--- src/rtl/div_result_buffer.sv ---
// Result buffer behind the divider: an in-order FIFO plus issue-credit accounting, so a result never finds the FIFO full.
// Latency: a result pushed at edge N is visible on out_valid/out_data after edge N; credit_ok is combinational from registers.
// Backpressure: out_ready stalls the drain only; the divider cannot stall, so issue is gated through credit_ok. Option macro: DIV_RB_MODE_TAG_EN.

// Generic storage FIFO. Callers pass already-qualified write/read enables.
module div_rb_fifo #(
  parameter int DEPTH = 8,
  parameter int WIDTH = 17,
  parameter int CW    = $clog2(DEPTH + 1)
) (
  input  logic             clk,
  input  logic             reset,
  input  logic             wr_en,
  input  logic [WIDTH-1:0] wr_dat,
  input  logic             rd_en,
  output logic [WIDTH-1:0] head_dat,
  output logic [CW-1:0]    count
);

  localparam int AW = $clog2(DEPTH);
  localparam logic [CW-1:0] CNT_ONE = CW'(1);
  localparam logic [AW-1:0] PTR_ONE = AW'(1);

  logic [WIDTH-1:0] mem [DEPTH];
  logic [AW-1:0]    wr_ptr;
  logic [AW-1:0]    rd_ptr;

  // Head is read straight from storage; there is no write-through bypass.
  assign head_dat = mem[rd_ptr];

  // Storage, pointers and occupancy. Storage is cleared on reset so the head reads zero.
  always_ff @(posedge clk) begin
    if (reset) begin
      wr_ptr <= '0;
      rd_ptr <= '0;
      count  <= '0;
      for (int i = 0; i < DEPTH; i++) begin
        mem[i] <= '0;
      end
    end else begin
      if (wr_en) begin
        mem[wr_ptr] <= wr_dat;
        wr_ptr      <= wr_ptr + PTR_ONE;
      end
      if (rd_en) begin
        rd_ptr <= rd_ptr + PTR_ONE;
      end
      case ({wr_en, rd_en})
        2'b10:   count <= count + CNT_ONE;
        2'b01:   count <= count - CNT_ONE;
        default: count <= count;
      endcase
    end
  end

endmodule

// Top level: result FIFO, in-flight counter, credit gate and sticky error.
module div_result_buffer #(
  parameter int DEPTH      = 8,
  parameter int DATA_WIDTH = 17,
  parameter int CW         = $clog2(DEPTH + 1)
) (
  input  logic                         clk,
  input  logic                         reset,
  input  logic                         issue_valid,
  input  logic                         issue_mode,
  input  logic                         div_valid,
  input  logic signed [DATA_WIDTH-1:0] div_result,
  output logic                         credit_ok,
  output logic                         out_valid,
  input  logic                         out_ready,
  output logic signed [DATA_WIDTH-1:0] out_data,
`ifdef DIV_RB_MODE_TAG_EN
  output logic                         out_mode,
`endif
  output logic [CW-1:0]                count,
  output logic                         err
);

  localparam logic [CW-1:0] DEPTH_C = CW'(DEPTH);
  localparam logic [CW-1:0] CNT_ONE = CW'(1);

`ifdef DIV_RB_MODE_TAG_EN
  localparam int FW = DATA_WIDTH + 1;
`else
  localparam int FW = DATA_WIDTH;
`endif

  logic          full;
  logic          pop;
  logic          push_ok;
  logic          push_drop;
  logic          unexpected;
  logic          tag_err;
  logic [CW-1:0] in_flight;
  logic [CW:0]   credit_sum;
  logic [FW-1:0] fifo_wr_dat;
  logic [FW-1:0] fifo_head;

  assign out_valid  = (count != '0);
  assign full       = (count == DEPTH_C);
  assign pop        = out_valid & out_ready;
  // A full FIFO still accepts a push when the head leaves in the same cycle.
  assign push_ok    = div_valid & (~full | pop);
  assign push_drop  = div_valid & full & ~pop;
  assign unexpected = div_valid & (in_flight == '0);

  // Credits cover both results still inside the divider and results already stored.
  assign credit_sum = {1'b0, in_flight} + {1'b0, count};
  assign credit_ok  = (credit_sum < {1'b0, DEPTH_C});

`ifdef DIV_RB_MODE_TAG_EN
  logic          tag_head;
  logic [CW-1:0] tag_count;
  logic          tag_empty;
  logic          tag_full;
  logic          tag_rd;
  logic          tag_wr;
  logic          tag_val;

  assign tag_empty = (tag_count == '0);
  assign tag_full  = (tag_count == DEPTH_C);
  assign tag_rd    = div_valid & ~tag_empty;
  assign tag_wr    = issue_valid & (~tag_full | tag_rd);
  // A result with no matching issue gets tag 0 and is flagged.
  assign tag_val   = tag_empty ? 1'b0 : tag_head;
  assign tag_err   = div_valid & tag_empty;

  div_rb_fifo #(
    .DEPTH (DEPTH),
    .WIDTH (1),
    .CW    (CW)
  ) u_tag_q (
    .clk      (clk),
    .reset    (reset),
    .wr_en    (tag_wr),
    .wr_dat   (issue_mode),
    .rd_en    (tag_rd),
    .head_dat (tag_head),
    .count    (tag_count)
  );

  assign fifo_wr_dat = {tag_val, div_result};
  assign out_mode    = fifo_head[DATA_WIDTH];
`else
  logic unused_issue_mode;

  assign unused_issue_mode = issue_mode;
  assign tag_err           = 1'b0;
  assign fifo_wr_dat       = div_result;
`endif

  assign out_data = fifo_head[DATA_WIDTH-1:0];

  div_rb_fifo #(
    .DEPTH (DEPTH),
    .WIDTH (FW),
    .CW    (CW)
  ) u_res_q (
    .clk      (clk),
    .reset    (reset),
    .wr_en    (push_ok),
    .wr_dat   (fifo_wr_dat),
    .rd_en    (pop),
    .head_dat (fifo_head),
    .count    (count)
  );

  // Operations inside the divider: up on issue, down on return, clamped at 0 and DEPTH.
  always_ff @(posedge clk) begin
    if (reset) begin
      in_flight <= '0;
    end else begin
      case ({issue_valid, div_valid})
        2'b10: begin
          if (in_flight != DEPTH_C) begin
            in_flight <= in_flight + CNT_ONE;
          end
        end
        2'b01: begin
          if (in_flight != '0) begin
            in_flight <= in_flight - CNT_ONE;
          end
        end
        default: in_flight <= in_flight;
      endcase
    end
  end

  // Sticky protocol error: dropped result, unexpected result, issue without credit, or missing tag.
  always_ff @(posedge clk) begin
    if (reset) begin
      err <= 1'b0;
    end else if (push_drop | unexpected | (issue_valid & ~credit_ok) | tag_err) begin
      err <= 1'b1;
    end
  end

endmodule

--- config.mk ---
export PLATFORM = asap7
export DESIGN_NAME = div_result_buffer
export DESIGN_NICKNAME = d
export VERILOG_FILES = /design/src/rtl/div_result_buffer.sv
export SDC_FILE = /design/constraint.sdc
export NUM_CORES = 1
export LEC_CHECK = 0
export BUFFER_PORTS_ARGS = -buffer_cell BUFx2_ASAP7_75t_R
export CAP_MARGIN = 20
export CORE_MARGIN = 1
export CORE_UTILIZATION = 50
export CORNER = WC
export DETAILED_ROUTE_END_ITERATION = 8
export GPL_ROUTABILITY_DRIVEN = 0
export PLACE_DENSITY = 0.75
export SETUP_SLACK_MARGIN = 50.0
export SLEW_MARGIN = 20
export SYNTH_ARGS = -nofsm -noshare
export SYNTH_HDL_FRONTEND = slang
export SYNTH_HIERARCHICAL = 1
export SYNTH_MINIMUM_KEEP_SIZE = 0
export SYNTH_SLANG_ARGS = --single-unit
--- constraint.sdc ---
# times in ps, capacitances in fF
create_clock -name clk -period 1420 [get_ports clk]
set_input_delay 213 -clock clk [delete_from_list [all_inputs] [get_ports clk]]
set_output_delay 213 -clock clk [all_outputs]
set_load 10 [all_outputs]
After elaboration in Yosys (flattened, before gate mapping)
Memories as Yosys holds them, arrays and structs flattened. A register that Yosys moved wholly into a read port is not among the register bits.
Index checks and enable logic that the tools add are counted.
{"block": "op_classes", "add_sub_neg": 7, "magnitude_cmp": 1, "n_eq_ne": 8, "n_mux": 14, "bitwise_logic": 12, "n_reduce_logical": 7}
{"op": "$mux W17", "n": 1}
{"op": "$reduce_or A17 Y1", "n": 1}
{"op": "$pmux W4 S2", "n": 2}
{"op": "$mux W3", "n": 3}
{"op": "$add A4 B1 Y4 const B", "n": 2}
{"op": "$mux W4", "n": 2}
{"op": "$reduce_bool A4 Y1", "n": 2}
{"op": "$sub A4 B1 Y4 const B", "n": 2}
{"op": "$add A3 B1 Y3 const B", "n": 2}
{"op": "$and A1 B1 Y1", "n": 6}
{"op": "$mux W1", "n": 6}
{"op": "$add A4 B4 Y5", "n": 1}
{"op": "$lt A5 B4 Y1 const B", "n": 1}
{"op": "$eq A2 B1 Y1 const B", "n": 2}
{"op": "$eq A2 B2 Y1 const B", "n": 2}
{"op": "$eq A4 B4 Y1 const B", "n": 1}
{"op": "$logic_not A4 Y1", "n": 1}
{"op": "$ne A2 B2 Y1 const B", "n": 2}
{"op": "$ne A4 B4 Y1 const B", "n": 1}
{"op": "$reduce_bool A2 Y1", "n": 2}
{"op": "$not A1 Y1", "n": 3}
{"op": "$or A1 B1 Y1", "n": 3}
{"op": "$reduce_and A3 Y1", "n": 1}
{"block": "totals", "reg_bits": 15, "ramBits": 136, "inputBits": 23, "out_inout_bits": 24, "wordCells": 55, "n_memories": 1}
{"name": "u_res_q.mem", "words": 8, "word_bits": 17, "read_ports": 1, "rd_ports_with_merged_regs": 1, "write_ports": 8, "line_no": "24", "rtl": "logic [WIDTH-1:0] mem [DEPTH];"}

Depth between registers and ports, before layout
Gate-level depths: netlist of run 1.
{"block": "logic_depth", "word_depth": 9, "depth_mapped": 11, "depth_no_buf": 10}

Cells and area by module
The synthesis of run 1 kept the hierarchy.
{"module": "div_rb_fifo", "instances": 1, "cells_each": 770, "area_each_um2": 104.961}
{"module": "div_result_buffer", "instances": 1, "cells_each": 54, "area_each_um2": 6.401}

Least setup slack after synthesis of run 1
No wires, ideal clock.
{"block": "synth_timing", "path_kind": "flip-flop to flip-flop", "start": "register u_res_q.count[0]", "end": "register u_res_q.count[2]", "setup_ps": 28.3, "arrival_time_ps": 625.5, "t_required_ps": 1391.7, "path_slack_ps": 766.2, "path_stages_with_launch": 11, "n_path_buf": 0, "synth_period_minus_slack_ps": 653.8, "path_cell_list": "DFFHQNx1 > INVx1 > NOR3x1 > NAND2x1 > AND2x2 > AND2x2 > FAx1 > INVx1 > OR3x1 > AND3x1 > OA21x2"}
{"block": "synth_via", "elab_chain_cells": 6}
{"element": "start, declared", "line_no": "17", "rtl": "output logic [CW-1:0] count"}
{"element": "start signal, assigned", "line_no": "49", "rtl": "2'b10: count <= count + CNT_ONE;"}
{"element": "start signal, assigned", "line_no": "50", "rtl": "2'b01: count <= count - CNT_ONE;"}
{"element": "start signal, assigned", "line_no": "51", "rtl": "default: count <= count;"}
{"element": "$reduce_bool A4 Y1 (*)", "line_no": "101", "rtl": "assign out_valid = (count != '0);"}
{"element": "net out_valid", "line_no": "71", "rtl": "output logic out_valid,"}
{"element": "$and A1 B1 Y1 (*)", "line_no": "103", "rtl": "assign pop = out_valid & out_ready;"}
{"element": "net pop", "line_no": "91", "rtl": "logic pop;"}
{"element": "$or A1 B1 Y1", "line_no": "105", "rtl": "assign push_ok = div_valid & (~full | pop);"}
{"element": "$and A1 B1 Y1", "line_no": "105"}
{"element": "$eq A2 B1 Y1 / $eq A2 B2 Y1 (equally long branches)", "line_no": "48", "rtl": "case ({wr_en, rd_en})"}
{"element": "$pmux W4 S2 / $reduce_bool A2 Y1 (equally long branches)"}
The timed path passes the listed nets; every way through them passes the cells marked *.
A chain may end at the register's enable or synchronous reset.

==> impl_metrics.yaml, run 1 <==
setup_path:
  crit_required_ps: 1207
  startpoint_type: "register"
  r2r_start: "u_res_q/count[0]$_SDFFE_PP0P_"
  r2r_cells: 8
  cp_max_fo: 42
  critical_path.slowest_cell: "DFFHQNx3"
  r2r_slack_ps: 742
  cp_top_family: "flip-flops"
  cp_num_buf_inv: 2
  critPathMaxStageDelay_ps: 185
  cp.arrival_ps: 665
  cp-endpoint: "out_data[4]"
  crit_top_cell: "BUFx2"
  cp-end-kind: "output pin"
  worstSetupPathType: "register to output pin"
  r2r-end: "u_res_q/mem[6][13]$_SDFFCE_PN0P_"
  crit_chain: "BUFx2 -> OA211x2 -> OR3x1 -> OA21x2 -> BUFx2"
  crit_cells: 5
timing:
  drv_slew: 0
  min_period_ps: 878
  post-route-period-util_pct: 61.9
  setup_viol: 0
  maxSlewHeadroom_pct: 29.8
  worst_pin_slew_ps: 225
  hold_viol: 0
  tns_ps: 0
  fmax_mhz: 1140
  rsz0062_at_grt: "no"
  finClkSkew_ps: 8.15
floorplan:
  start_util_pct: 51.4
  die_y_um: 16.9
  core_area_um2: 217
  dieArea_um2: 286
  rows: 54
  ios: 47
  die_w_um: 16.9
global_routing:
  grt_pass1_wl_mm: 3.11
  grtUsageTotal_pct: 8.38
  grt_max_degree: 68
  grt-ovfl-total: 0
  grt_pass1_vias: 6296
cells_and_area:
  layout_common_cells: "DFFHQNx1, OAI21x1, OA21x2, INVx1, NAND2x1"
  area_delta_synth_final_pct: 7.69
  fill_cells: 1089
  final_common_cell: "DFFHQNx1"
  drive_gt1_share_pct: 41.2
  final_nets: 860
  utilization_pct: 55.4
  diodes: 0
power:
  p_per_area_mw_per_mm2: 3090
  totalPowerFinal_mw: 0.371
  vdd_drop_max_mv: 1.34
  power.leakage_nw: 1790
route:
  wl_per_cell_um: 2.03
  drc_errors: 0
  drt-initial-drc-count: 100
  vias_per_cell: 7.46
  vias: 7133
  postRouteAntennaNets: 0
  routed_wl_mm: 1.95
  drt_pass1_iterations: 4
clocking:
  cts_hold_buf: 0
  cts.sinks: 154
  cts_tree: "done"
  clk_latency_ps: 124
  ctsResizeCount: 0
  cts_root_buffer: "BUFx4"
  cts_made_buffers: 17
  htreeDepth: 4
  clk_pin_slew_worst_paths_ps: 23
  cts_setup_buffers: 0
  cts_max_path_buffers: 2
synthesis:
  postSynthAreaPerCell_um2: 0.135
  synth_cells: 824
  yosys_register_bits: 154
  ys_seq_area_share_pct: 40.3
  synth_comb_area_leader: "compound AO/OA/AOI/OAI gates"
  synth_compound_area_share_pct: 37.3
  synth_area_um2: 111
  synthAdderAreaFrac_pct: 0.602
  syn_nets: 849
  synth-simple-area-share_pct: 10.7
  yosys.cell_types.count: 36
  synth_warnings: 33
  synth-xor-area-share_pct: 1.45
min_path:
  hp-class: "register to register"
run:
  max_cap_viol_count: 0
place:
  hpwl_mm: 1.20
  io_buffer_count: 45
run_status:
  outcome: "finished, final reports clean"
where the power goes:
part / total, mW / switching (mW) / internal (mW)
combinational: 0.138 / 0.0816 / 0.0550
clock: 0.110 / 0.0385 / 0.0717
sequential: 0.122 / 0.00821 / 0.114
layer usage:
metal	up-vias	routed length [um]	GRT usage [%]
M7	-	0	0
M6	0	0	0
M2	3973	860	20.8
M4	26	154	2.75
M3	274	903	15.9
M5	0	27	1.49
M1	2860	-	-
cell usage after synthesis:
master / instances / share of area (%)
BUFx12f: 3 / 0.71
MAJx2: 2 / 0.24
INVx3: 1 / 0.065
AO32x1: 1 / 0.10
BUFx6f: 12 / 1.6
FAx1: 2 / 0.37
AND4x1: 1 / 0.092
OAI21x1: 138 / 14
XNOR2x1: 1 / 0.16
AND2x2: 13 / 1.0
NAND2x1: 57 / 4.5
OA211x2: 54 / 5.7
AO22x2: 10 / 1.3
NAND3x1: 2 / 0.29
OR4x1: 4 / 0.37
AOI221x1: 1 / 0.18
AO21x2: 1 / 0.092
BUFx3: 17 / 1.3
DFFHQNx1: 154 / 40
NAND2x2: 1 / 0.13
XNOR2x2: 5 / 0.72
AND5x1: 3 / 0.31
BUFx2: 37 / 2.4
INVx1: 75 / 2.9
AO22x1: 7 / 0.82
OR3x1: 23 / 1.8
AND3x1: 5 / 0.39
OR2x2: 17 / 1.3
NOR3x1: 1 / 0.14
INVx2: 1 / 0.052
AOI21x1: 3 / 0.31
OR5x1: 3 / 0.31
OA21x2: 138 / 13
AO21x1: 22 / 1.7
BUFx4f: 5 / 0.52
XOR2x2: 4 / 0.58
per-stage QoR:
step	std cells	hold slack (ps)	cell area [um2]	worst slack (ps)
after detailed placement	916	97.2	112	613
final	956	98.7	120	542
after global placement	916	97.2	112	614
after floorplan	824	93.7	111	766
after global routing	956	101	120	526
after CTS	948	98.6	118	477
worst min-delay path by stage:
stage | from | end | slack [ps] | cells after the start
final | u_res_q/mem[6][2]$_SDFFCE_PN0P_ | u_res_q/mem[6][2]$_SDFFCE_PN0P_ | 99 | 2
after detailed placement | u_res_q/count[3]$_SDFFE_PP0P_ | u_res_q/count[3]$_SDFFE_PP0P_ | 97 | 2
after global placement | u_res_q/count[3]$_SDFFE_PP0P_ | u_res_q/count[3]$_SDFFE_PP0P_ | 97 | 2
after CTS | u_res_q/count[3]$_SDFFE_PP0P_ | u_res_q/count[3]$_SDFFE_PP0P_ | 99 | 2
after floorplan | u_res_q/count[3]$_SDFFE_PP0P_ | u_res_q/count[3]$_SDFFE_PP0P_ | 94 | 2
after global routing | u_res_q/mem[6][7]$_SDFFCE_PN0P_ | u_res_q/mem[6][7]$_SDFFCE_PN0P_ | 101 | 2
sequential cells by signal (all words and copies together), names as in the netlist, named ones only:
| name | count |
|---|---|
| u_res_q/rd_ptr | 3 |
| in_flight | 4 |
| err | 1 |
| u_res_q/count | 4 |
| u_res_q/mem | 136 |
| u_res_q/wr_ptr | 3 |
kinds of logic after synthesis:
family          Yosys count
simple gates            130
fa+ha+maj                 4
flops                   154
compound gates          375
xor+xnor                 10
buf+inv                 151
area by class of cell:
type | count | area, um2 | share of cell area [%]
clock buffer | 29 | 6.17 | 5.14
clock inverter | 3 | 0.277 | 0.231
sequential | 154 | 45.0 | 37.5
tap | 108 | 3.15 | 2.63
timing repair buffer | 66 | 6.18 | 5.15
multi-input combinational | 519 | 55.7 | 46.5
inverter | 77 | 3.44 | 2.87
worst min-delay path, cell delays in order (launching register included):
cell and delay (ps):
DFFHQNx1 79, OAI21x1 16, OA21x2 25
Note: power is estimated with default switching activity, not from simulation.
==> inputs of run 2 (changes only) <==
--- a/config.mk
+++ b/config.mk
@@ -12,7 +12,7 @@
 export CORNER = WC
 export DETAILED_ROUTE_END_ITERATION = 8
 export GPL_ROUTABILITY_DRIVEN = 0
-export PLACE_DENSITY = 0.75
+export PLACE_DENSITY = 0.78
 export SETUP_SLACK_MARGIN = 50.0
 export SLEW_MARGIN = 20
 export SYNTH_ARGS = -nofsm -noshare
==> constraint.sdc (replaced) <==
# times in ps, capacitances in fF
create_clock -name clk -period 720 [get_ports clk]
set_input_delay 108 -clock clk [delete_from_list [all_inputs] [get_ports clk]]
set_output_delay 108 -clock clk [all_outputs]
set_load 10 [all_outputs]
==> run 2 against run 1 <==
  * Count of clock-buffer cells in the layout shrank 1
  * Global-route usage is 0.050 points higher
  * Cell area fell by 0.85%
  * Non-clock buffer count shrank 5
  * Register-to-register slack worse by 590 ps
  * Sequential power increased by 94%
  * Final cell count fell by 0.52%
  * Core utilization is 0.47 points lower
  * Via count is 0.76% lower
==> impl_metrics.yaml, run 2 (synthesis results as in run 1) <==
setup_path:
  cp-end-kind: "output pin"
  cp_num_buf_inv: 2
  crit_required_ps: 612
  critPathMaxStageDelay_ps: 118
  worstSetupPathType: "register to output pin"
  cp.arrival_ps: 543
  cp_max_fo: 85
  cp_top_family: "flip-flops"
  critical_path.slowest_cell: "DFFHQNx3"
  startpoint_type: "register"
  crit_chain: "BUFx12f -> OA211x2 -> OR3x1 -> OA21x2 -> BUFx2"
global_routing:
  grt_pass1_wl_mm: 3.11
  grt.busiest_layer: "M2"
  grtUsageTotal_pct: 8.43
  grt_pass1_vias: 6508
  grt_max_degree: 86
  use_m2_pct: 20.6
  grt_use_m4_pct: 2.61
  grt-ovfl-total: 0
  use_m3_pct: 16.2
power:
  power_frac_seq_pct: 32.6
  totalPowerFinal_mw: 0.727
  p_int_mw: 0.472
  p_per_area_mw_per_mm2: 6110
  netSwitchingPower_mw: 0.253
  vdd_drop_max_mv: 2.37
  sw_frac_of_total_pct: 34.8
  power_frac_comb_pct: 37.1
  pwr-share-clk_pct: 30.3
  power.leakage_nw: 1770
cells_and_area:
  fin_cells: 951
  diodes: 0
  fill_cells: 1095
  design_area_um2: 119
  final_common_cell: "DFFHQNx1"
  top_register: "u_res_q/mem"
  top_regs: "u_res_q/mem: 136 flops, in_flight: 4 flops, u_res_q/count: 4 flops"
  largest_reg_flops: 136
  final_nets: 855
  area_delta_synth_final_pct: 6.77
  drive_gt1_share_pct: 40.7
  layout_common_cells: "DFFHQNx1, OAI21x1, OA21x2, INVx1, NAND2x1"
route:
  postRouteAntennaNets: 0
  wl_per_cell_um: 2.04
  drc_errors: 0
  drt-initial-drc-count: 98
  vias: 7079
  drt_pass1_iterations: 3
  vias_per_cell: 7.44
  routed_wl_mm: 1.94
clocking:
  cts_root_buffer: "BUFx4"
  clk_latency_ps: 125
  cts_hold_buf: 0
  cts_max_path_buffers: 2
  cts_made_buffers: 17
  cts_tree: "done"
  htreeDepth: 4
  cts.sinks: 154
  clk_pin_slew_worst_paths_ps: 23
timing:
  post-route-period-util_pct: 90.4
  rsz0062_at_grt: "no"
  maxSlewHeadroom_pct: 22.8
  hold_viol: 0
  tns_ps: 0
  fmax_mhz: 1540
  min_period_ps: 651
  worst_pin_slew_ps: 247
  setup_viol: 0
  drv_slew: 0
  finClkSkew_ps: 8.01
  fin_ws_ps: 68.8
place:
  placed_area_um2: 112
  hpwl_mm: 1.17
  dp_cells: 919
  pre_cts_slack_ps: 161
  io_buffer_count: 45
floorplan:
  dieArea_um2: 286
  ios: 47
  die_w_um: 16.9
  die_y_um: 16.9
  rows: 54
  start_util_pct: 51.4
  core_area_um2: 217
min_path:
  hp-class: "primary input to register"
run:
  max_cap_viol_count: 0
run_status:
  outcome: "finished, final reports clean"
==> run 2: cell count changes in the layout (fill, tap and decap cells not counted), moves of 2 or more <==
cell     change
BUFx10       -2
BUFx16f      -2
BUFx2        -5
BUFx3        +7
BUFx4f       -4
INVx2        -2
INVx3        +3
==> run 2: worst reg2reg max path, stage by stage, from the launching register on <==
cell,delay (ps)
DFFHQNx1,93
INVx1,58
NOR3x1,49
AOI21x1,75
INVx3,39
OR5x1,66
BUFx3,86
OAI21x1,38
OA21x2,39
==> run 2: final cells by class <==
class                   count  area (um2)  area share, %
inverters                  77        3.44           2.89
clock buffers              28        6.20           5.21
flip-flops and latches    154        45.0           37.8
clock inverters             4       0.321          0.270
multi-input cells         519        55.7           46.9
well taps                 108        3.15           2.65
repair buffers             61        5.09           4.28
==> run 2: per-stage QoR <==
stage	util [%]	hold slack, ps
2_1_floorplan	-	93.7
3_3_place_gp	51.7	97.2
3_5_place_dp	51.8	97.7
4_1_cts	54.8	29.3
5_1_grt	54.9	25.7
6_report	54.9	32.9
==> run 2: final timing paths <==
path / cells past startpoint / end / slack [ps] / from
min: 2 / u_res_q/mem[7][14]$_SDFFCE_PN0P_ / 33 / div_result[14]
min reg2reg: 2 / u_res_q/mem[6][7]$_SDFFCE_PN0P_ / 98 / u_res_q/mem[6][7]$_SDFFCE_PN0P_
max: 5 / out_data[9] / 69 / register
max reg2reg: 8 / u_res_q/mem[4][14]$_SDFFCE_PN0P_ / 155 / u_res_q/count[1]$_SDFFE_PP0P_
==> run 2: metal layers <==
metal,routed length (um),vias to the layer above
M6,0,0
M1,-,2850
M2,829,3918
M7,0,-
M5,37,0
M3,912,281
M4,157,30
==> run 2: timing repair <==
| action | in CTS | in global routing |
|---|---|---|
| endpoints found under the setup margin | 12 | 17 |
| gates cloned | 0 | 0 |
| gates resized for setup | 2 | 5 |
| setup buffers | 0 | 0 |
==> run 2: power by group through the flow <==
stage	clock [mW]	combinational (mW)	sequential (mW)
finish	0.220	0.270	0.237
CTS	0.222	0.271	0.237
floorplan	0	0.236	0.241
global placement	0	0.270	0.243
detailed placement	0	0.271	0.243
global route	0.228	0.281	0.238
==> inputs of run 3 (changes only) <==
--- a/config.mk
+++ b/config.mk
@@ -7,6 +7,7 @@
 export LEC_CHECK = 0
 export BUFFER_PORTS_ARGS = -buffer_cell BUFx2_ASAP7_75t_R
 export CAP_MARGIN = 20
+export CORE_ASPECT_RATIO = 0.5
 export CORE_MARGIN = 1
 export CORE_UTILIZATION = 50
 export CORNER = WC
==> run 3 against run 2 <==
  * Register-to-register slack got worse by 9 ps
  * Non-clock buffer count is 2 lower
  * Fmax grew 1.0%
  * Sequential power about the same
  * Largest power group unchanged
  * Worst hold slack got worse by 1.4 ps
==> impl_metrics.yaml, run 3 (synthesis results as in run 1) <==
cells_and_area:
  area_delta_synth_final_pct: 5.03
  utilization_pct: 54.1
  final_nets: 853
  drive_gt1_share_pct: 40.5
  largest_reg_flops: 136
  top_register: "u_res_q/mem"
  fill_cells: 1059
  final_common_cell: "DFFHQNx1"
  diodes: 0
  layout_common_cells: "DFFHQNx1, OAI21x1, OA21x2, INVx1, NAND2x1"
  design_area_um2: 117
  fin_cells: 917
  top_regs: "u_res_q/mem: 136 flops, in_flight: 4 flops, u_res_q/count: 4 flops"
route:
  vias_per_cell: 7.91
  drc_errors: 0
  postRouteAntennaNets: 0
  drt_pass1_iterations: 4
  wl_per_cell_um: 2.15
  drt-initial-drc-count: 149
  routed_wl_mm: 1.97
  vias: 7251
power:
  vdd_drop_max_mv: 2.79
  power_frac_comb_pct: 38.0
  pwr-share-clk_pct: 28.4
  sw_frac_of_total_pct: 36.0
  totalPowerFinal_mw: 0.705
  power_frac_seq_pct: 33.6
  netSwitchingPower_mw: 0.254
  p_per_area_mw_per_mm2: 6030
  power.leakage_nw: 1740
  p_int_mw: 0.449
global_routing:
  grtUsageTotal_pct: 8.49
  grt-ovfl-total: 0
  grt_pass1_wl_mm: 3.24
  grt_max_degree: 86
  grt_pass1_vias: 6915
timing:
  fin_ws_ps: 75.5
  rsz0062_at_grt: "no"
  tns_ps: 0
  fmax_mhz: 1550
  drv_slew: 0
  setup_viol: 0
  post-route-period-util_pct: 89.5
  hold_ws_ps: 31.5
  hold_viol: 0
  min_period_ps: 645
  worst_pin_slew_ps: 258
  finClkSkew_ps: 7.62
  maxSlewHeadroom_pct: 19.3
clocking:
  clk_pin_slew_worst_paths_ps: 24
  cts.sinks: 154
  cts_max_path_buffers: 2
  clk_latency_ps: 123
  cts_root_buffer: "BUFx4"
  cts_made_buffers: 17
  cts_tree: "done"
  htreeDepth: 4
floorplan:
  die_y_um: 12.6
  die_w_um: 23.1
  rows: 38
  core_area_um2: 216
  dieArea_um2: 290
  ios: 47
  start_util_pct: 51.5
place:
  hpwl_mm: 1.15
  pre_cts_slack_ps: 159
  dp_cells: 883
  io_buffer_count: 45
  placed_area_um2: 111
run_status:
  outcome: "finished, final reports clean"
setup_path:
  cp-end-kind: "output pin"
  r2r_slack_ps: 146
  worstSetupPathType: "register to output pin"
  critPathMaxStageDelay_ps: 119
  cp_max_fo: 20
  startpoint_type: "register"
  crit_chain: "BUFx2 -> OA211x2 -> OR3x1 -> OA21x2 -> BUFx2"
  cp.arrival_ps: 537
  crit_top_cell: "BUFx2"
  crit_required_ps: 612
  critical_path.slowest_cell: "DFFHQNx3"
min_path:
  hp-class: "primary input to register"
run:
  max_cap_viol_count: 0
[run 3: cell count changes in the layout (fill, tap and decap cells not counted), sizes merged]
| cell | delta |
|---|---|
| BUF | -3 |
| INV | +1 |
[run 3: repair_timing]
action | 4_1_cts | 5_1_grt
hold buffers | 0 | 0
gates cloned | 0 | 0
setup endpoints to repair | 17 | 17
setup buffers | 0 | 0
resized for setup | 4 | 4
[run 3: final timing paths]
check                                     endpoint                        startpoint  cells after the start
setup / recovery                       out_data[1]                          register                      5
hold / removal    u_res_q/mem[7][10]$_SDFFCE_PN0P_                    div_result[10]                      2
setup reg to reg   u_res_q/mem[5][9]$_SDFFCE_PN0P_     u_res_q/count[0]$_SDFFE_PP0P_                      8
hold reg to reg   u_res_q/mem[7][15]$_SDFFCE_PN0P_  u_res_q/mem[7][15]$_SDFFCE_PN0P_                      2
[run 3: final cells by class]
type	count	area (um2)	area share, %
Timing Repair Buffer	59	4.81	4.11
Sequential cell	154	45.0	38.4
Tap cell	76	2.22	1.89
Inverter	77	3.44	2.94
Clock buffer	27	5.31	4.54
Clock inverter	5	0.481	0.411
Multi-Input combinational cell	519	55.7	47.7
[run 3: critical path: cells and delay by family (launching register included)]
| family | cells | cell delay (ps) |
|---|---|---|
| flops | 1 | 119 |
| compound gates | 2 | 110 |
| buf+inv | 2 | 136 |
| simple gates | 1 | 46 |
[run 3: power by group through the flow]
stage | clock network (mW) | registers (mW) | logic (mW)
floorplan | 0 | 0.241 | 0.236
global placement | 0 | 0.243 | 0.268
detailed placement | 0 | 0.243 | 0.270
CTS | 0.202 | 0.237 | 0.270
global route | 0.209 | 0.237 | 0.279
finish | 0.200 | 0.237 | 0.268
[run 3: metal layers]
| metal | track usage, % | vias to the layer above | wire, um |
|---|---|---|---|
| M1 | - | 2845 | - |
| M2 | 20.8 | 3992 | 836 |
| M3 | 16.0 | 372 | 901 |
| M4 | 2.63 | 42 | 196 |
| M5 | 2.06 | 0 | 38 |
| M6 | 0 | 0 | 0 |
| M7 | 0 | - | 0 |
